<file path="config.mk">
export PLATFORM = asap7
export DESIGN_NAME = io_input_conditioner
export DESIGN_NICKNAME = d
export VERILOG_FILES = /design/src/rtl/io_input_conditioner.sv
export SDC_FILE = /design/constraint.sdc
export NUM_CORES = 2
export LEC_CHECK = 0
export BUFFER_PORTS_ARGS = -buffer_cell BUFx2_ASAP7_75t_R
export CAP_MARGIN = 25
export CORE_ASPECT_RATIO = 1.4
export CORE_MARGIN = 1
export CORE_UTILIZATION = 56
export CORNER = WC
export DETAILED_ROUTE_END_ITERATION = 8
export GPL_TIMING_DRIVEN = 0
export MAX_ROUTING_LAYER = M5
export PLACE_DENSITY = 0.78
export SYNTH_ARGS = -nofsm -noshare
export SYNTH_HDL_FRONTEND = slang
export SYNTH_SLANG_ARGS = --single-unit
</file>
<file path="constraint.sdc">
# times in ps, capacitances in fF
create_clock -name i_clk -period 545 [get_ports i_clk]
set_clock_uncertainty 5 [all_clocks]
set_input_delay 27.25 -clock i_clk [delete_from_list [all_inputs] [get_ports i_clk]]
set_output_delay 27.25 -clock i_clk [all_outputs]
set_load 3 [all_outputs]
</file>
<file path="src/rtl/io_input_conditioner.sv">
// io_input_conditioner
// Synchronizes, debounces and polarity-normalises the board switches and
// pushbuttons. It also produces one-cycle press, release and switch-change
// pulses. Switches and buttons share one internal vector: switches occupy
// the low N_SW bits and buttons the high N_BTN bits.
module io_input_conditioner #(
    parameter int N_SW            = 32,
    parameter int N_BTN           = 4,
    parameter int DEBOUNCE_CYCLES = 500000,
    parameter bit BTN_ACTIVE_LOW  = 1'b1
) (
    input  logic             i_clk,
    input  logic             i_rst,
    input  logic [N_SW-1:0]  i_sw_raw,
    input  logic [N_BTN-1:0] i_btn_raw,
    output logic [N_SW-1:0]  o_io_sw,
    output logic [N_BTN-1:0] o_io_btn,
    output logic [N_BTN-1:0] o_btn_press,
    output logic [N_BTN-1:0] o_btn_release,
    output logic             o_sw_change
);

    localparam int N  = N_SW + N_BTN;
    localparam int CW = $clog2(DEBOUNCE_CYCLES + 1);
    // The count stops at this value, so the counter can never wrap.
    localparam logic [CW-1:0] CNT_LAST = CW'(DEBOUNCE_CYCLES - 1);

    logic [N-1:0]     raw_norm;
    logic [N-1:0]     sync1;
    logic [N-1:0]     sync2;
    logic [N-1:0]     stable;
    logic [N-1:0]     upd;
    logic [CW-1:0]    cnt [N];
    logic [N_BTN-1:0] press_q;
    logic [N_BTN-1:0] release_q;
    logic             sw_change_q;

    // The button inversion sits before the synchronizer, so everything
    // downstream of sync1 is active-high.
    assign raw_norm = {(BTN_ACTIVE_LOW ? ~i_btn_raw : i_btn_raw), i_sw_raw};

    // A bit accepts its new level when it disagrees with stable and has
    // already disagreed for DEBOUNCE_CYCLES-1 consecutive samples.
    always_comb begin
        upd = '0;
        for (int i = 0; i < N; i++) begin
            upd[i] = (sync2[i] != stable[i]) && (cnt[i] == CNT_LAST);
        end
    end

    // Synchronizer, per-bit debounce counters, stable levels and edge pulses.
    always_ff @(posedge i_clk) begin
        if (i_rst) begin
            sync1       <= '0;
            sync2       <= '0;
            stable      <= '0;
            press_q     <= '0;
            release_q   <= '0;
            sw_change_q <= 1'b0;
            for (int i = 0; i < N; i++) begin
                cnt[i] <= '0;
            end
        end else begin
            sync1 <= raw_norm;
            sync2 <= sync1;
            for (int i = 0; i < N; i++) begin
                if (sync2[i] == stable[i]) begin
                    cnt[i] <= '0;
                end else if (upd[i]) begin
                    stable[i] <= sync2[i];
                    cnt[i]    <= '0;
                end else begin
                    cnt[i] <= cnt[i] + CW'(1);
                end
            end
            press_q     <= upd[N-1:N_SW] & sync2[N-1:N_SW];
            release_q   <= upd[N-1:N_SW] & ~sync2[N-1:N_SW];
            sw_change_q <= |upd[N_SW-1:0];
        end
    end

    assign o_io_sw       = stable[N_SW-1:0];
    assign o_io_btn      = stable[N-1:N_SW];
    assign o_btn_press   = press_q;
    assign o_btn_release = release_q;
    assign o_sw_change   = sw_change_q;

endmodule

</file>
Yosys cells after proc, flatten, opt, wreduce, memory -nomap -nowiden. Memory sizes are Yosys's and may differ from the RTL's. Cells that the tools add are included.

Register bits: 117. Bits in writable memories: 684. Output and inout port bits: 45. Memories: 1.

Add/subtract/negate cells: 36. Equality and inequality tests: 108. Multiplexer cells: 506. Bitwise operators: 148. Reduce and logical (&&, ||, !) cells: 73.

Memories: cnt (words 36, bits a word 19, rd ports 36, clocked after memory_dff 0, wr ports 36, line 33) `logic [CW-1:0] cnt [N];`.

Operators by type and width (count): 19-bit 2-to-1 mux (108); 19-bit by 1-bit adder with 19-bit output (second input constant) (36); 19-bit equality test (second input constant) (36); 1-bit 2-to-1 mux (398); 1-bit bitwise OR (108); 2-bit AND reduction (36); 1-bit equality test (36); 1-bit logical AND (36); 1-bit inequality test (36); 1-bit inverter (36); 32-bit OR reduction (1); 4-bit AND (2); 4-bit inverter (2).

Depth between registers and ports, before layout.
Depth in word-level cells: 8. Depth in mapped cells: 9.

Worst setup path before layout. OpenSTA, ideal clock, no wires.

Path kind: reg2reg. From: memory cnt[5][38] in the netlist's numbering. To: memory cnt[5][55] in the netlist's numbering. Data arrival time: 598.1 ps. Path slack: -85.4 ps. Cell stages (with the launch flop): 10. Buffers on the path: 2. Cells stage by stage: DFFHQNx1 OR5x1 OR4x1 OR4x1 OR5x1 BUFx2 OR3x1 NAND2x1 OA211x2 BUFx3.

RTL lines (line): start, declared (33).

==> impl_metrics.py <==
metrics = {
    "sta": {
        "rsz0062_at_grt": "true",
        "slew_violations": 0,
        "setup_viol": 4,
        "max_freq_mhz": 1820,
        "timing.final.ws_setup_ps": -4.46,
        "worst_pin_slew_ps": 178,
        "tns_ps": -11.0,
        "fin_crit_sh_pct": 101,
        "slew_headroom_pct": 44.3,
        "finalHoldViolations": 0,
        "period_needed_ps": 549,
    },
    "final_layout": {
        "final_cell_mix": "DFFHQNx1 (801), BUFx2 (670), AND3x1 (523)",
        "fillCellCount": 4164,
        "final_common_cell": "DFFHQNx1",
        "syn2layout_area_growth_pct": 13.9,
        "stdcell_count": 4382,
        "diodes": 0,
        "final_nets": 4137,
        "layout-drive-gt1-share_pct": 33.3,
        "final_core_utilization_pct": 64.3,
    },
    "floorplanning": {
        "die_area_um2": 985,
        "core_um2": 855,
        "initial_core_util_pct": 56.5,
        "die_y_um": 36.7,
        "fp-row-count": 128,
        "die_w_um": 26.8,
        "top_level_ports": 83,
    },
    "synth": {
        "synth_comb_area_leader": "simple AND/OR/NAND/NOR gates",
        "synthXorXnorAreaFrac_pct": 5.99,
        "synthAdderAreaFrac_pct": 0,
        "syn_nets": 3523,
        "synth.ff_latch_count": 801,
        "synth_cells": 3485,
        "synth-seq-area-share_pct": 48.4,
        "syn_avg_cell_area_um2": 0.138,
        "synth_warnings": 1,
        "yosysUniqueCellTypes": 32,
        "synth-compound-area-share_pct": 4.94,
        "synth.cell_area_um2": 483,
        "synthSimpleGateAreaFrac_pct": 36.7,
    },
    "cts": {
        "clock-sinks": 801,
        "htree_levels": 2,
        "clk_pin_slew_ps": 24,
        "cts_tree": "built",
        "numCtsBuffers": 42,
        "cts_buffer_depth": 3,
        "insertion_delay_ps": 144,
        "clockRootBuffer": "BUFx8",
    },
    "global_routing": {
        "grt_max_degree": 25,
        "grt-ovfl-total": 0,
        "grt_use_total_pct": 12.5,
        "grt_pass1_vias": 29079,
        "grt_pass1_wl_um": 13100,
    },
    "critical_path": {
        "reg2reg_depth": 8,
        "end_kind": "flip-flop",
        "required_ps": 660,
        "r2r_end": "cnt[1][37]",
        "start_kind": "flip-flop",
        "arrival_ps": 665,
        "max_stage_delay_ps": 83,
        "crit_type": "reg2reg",
        "startpoint": "cnt[1][19]",
        "cpMaxStageDelayCell": "DFFHQNx1",
        "r2r-start": "cnt[1][19]",
        "cpMostUsedCell": "OR4x1",
        "path_cells": "OR5x1 -> BUFx3 -> OR4x1 -> OR4x1 -> OR4x1 -> OR3x1 -> XOR2x2 -> AND2x2",
        "cp_max_fo": 6,
        "r2r_slack_ps": -4,
    },
    "power": {
        "power_mw": 2.40,
        "peakVddDrop_v": 0.00290,
        "p_leak_nw": 7300,
        "cellPowerDensity_nw_per_um2": 4370,
    },
    "route": {
        "top_layer": "M5",
        "first_pass_iters": 4,
        "m2_length_um": 3160,
        "first_iter_violations": 592,
        "viasPerCell": 7.04,
        "route.m3.wl_um": 4290,
        "vias": 30847,
        "finalWirelength_um": 8100,
        "wire_per_inst_um": 1.85,
        "drc_errors": 0,
        "antenna_left": 0,
        "m4_length_um": 514,
    },
    "run_status": {
        "status": "complete, but fails checks",
        "violations": "setup timing",
    },
    "worst_hold_path": {
        "hold_path.class": "in2reg",
        "hold_depth": 7,
        "holdPathEnd": "sync1[32]",
        "hold_start": "i_btn_raw[0]",
    },
    "placement": {
        "place.gp.congestion": 0.596,
        "numPlacedInstances": 3822,
        "place_ws_ps": -110,
        "dp_hpwl_um": 5330,
        "port-buffer-count": 81,
    },
    "job": {
        "cap_violations": 0,
    },
}
-- cells by family (layout without fill, tap and decap cells) --
logic type,Yosys count,count (layout)
DFF,801,801
AOI/OAI and AO/OA,203,203
and+or+nand+nor,1945,1945
xor gates and xnor gates,180,180
buffers and inverters,356,997
-- sequential cells by signal (all words and copies together) (netlist names) --
name and count:
sync1 36, stable 36, o_btn_press 4, cnt 684, o_sw_change 1, sync2 36
o_btn_release 4
-- worst max path at each step --
stage,to,slack (ps)
2_1_floorplan,cnt[1][75],-84
3_3_place_gp,cnt[1][75],-107
3_5_place_dp,cnt[1][75],-110
4_1_cts,cnt[4][18],-15
5_1_grt,cnt[1][37],-18
6_report,cnt[1][37],-4
-- Yosys cell counts --
cell,n,area share [%]
INVx1,238,2.2
XNOR2x1,2,0.073
AO222x2,1,0.036
OR4x1,80,1.7
AND2x4,1,0.030
AO21x1,7,0.13
OA211x2,41,0.99
OA31x2,1,0.045
NAND3x1,1,0.033
DFFHQNx1,801,48
NOR3x1,22,0.73
NOR2x1,96,1.7
AND5x1,22,0.53
BUFx3,3,0.054
XOR2x2,105,3.5
XNOR2x2,73,2.4
AO32x1,2,0.048
AND2x2,197,3.6
AO221x1,1,0.030
AOI21x1,8,0.19
OAI21x1,130,3.1
OR2x2,188,3.4
BUFx2,114,1.7
BUFx4,1,0.021
OR3x1,231,4.2
OR5x1,72,1.7
AO33x2,1,0.030
AND4x1,99,2.1
AO22x1,10,0.27
AND3x1,523,9.5
OA21x2,1,0.021
NAND2x1,413,7.5
-- critical path: cells and delay by family (launching register included) --
kind                   cells  cell delay, ps
XOR/XNOR                   1              51
buffers and inverters      1              37
AND/OR/NAND/NOR            6             354
flip-flops                 1              83
-- layout make-up --
type,count,area [um^2],share of cell area (%)
well taps,256,7.46,1.36
plain buffers,111,8.24,1.50
multi-input cells,2328,230,41.9
flip-flops and latches,801,234,42.5
clock inverters,4,0.394,0.0716
repair buffers,577,42.4,7.71
clock buffers,67,16.8,3.06
inverters,238,10.4,1.89
-- report_power, final --
part | switching [mW] | internal, mW | total, mW
combinational | 0.0315 | 0.0293 | 0.0657
sequential | 0.00479 | 1.38 | 1.38
clock | 0.449 | 0.503 | 0.952
total | 0.486 | 1.91 | 2.40
-- per-stage QoR --
| stage | area, um^2 | hold slack [ps] |
|---|---|---|
| after global routing | 550 | 2.27 |
| final | 550 | 13.8 |
| after detailed placement | 496 | 41.9 |
| after CTS | 541 | 0.0318 |
| after floorplan | 483 | 17.6 |
| after global placement | 496 | 41.6 |
-- metal layers --
layer	vias up	track usage [%]
M7	-	-
M6	0	-
M3	865	21.6
M4	101	1.78
M2	16849	21.4
M1	13032	-
M5	0	1.44
-- timing repair --
item                       4_1_cts  5_1_grt
hold buffers                   148        0
setup buffers                  226      122
pin swaps                      110       95
setup endpoints to repair      108       62
resized for setup                9        7
hold endpoints to repair        36        0
Note: power is estimated with default switching activity, not from simulation.
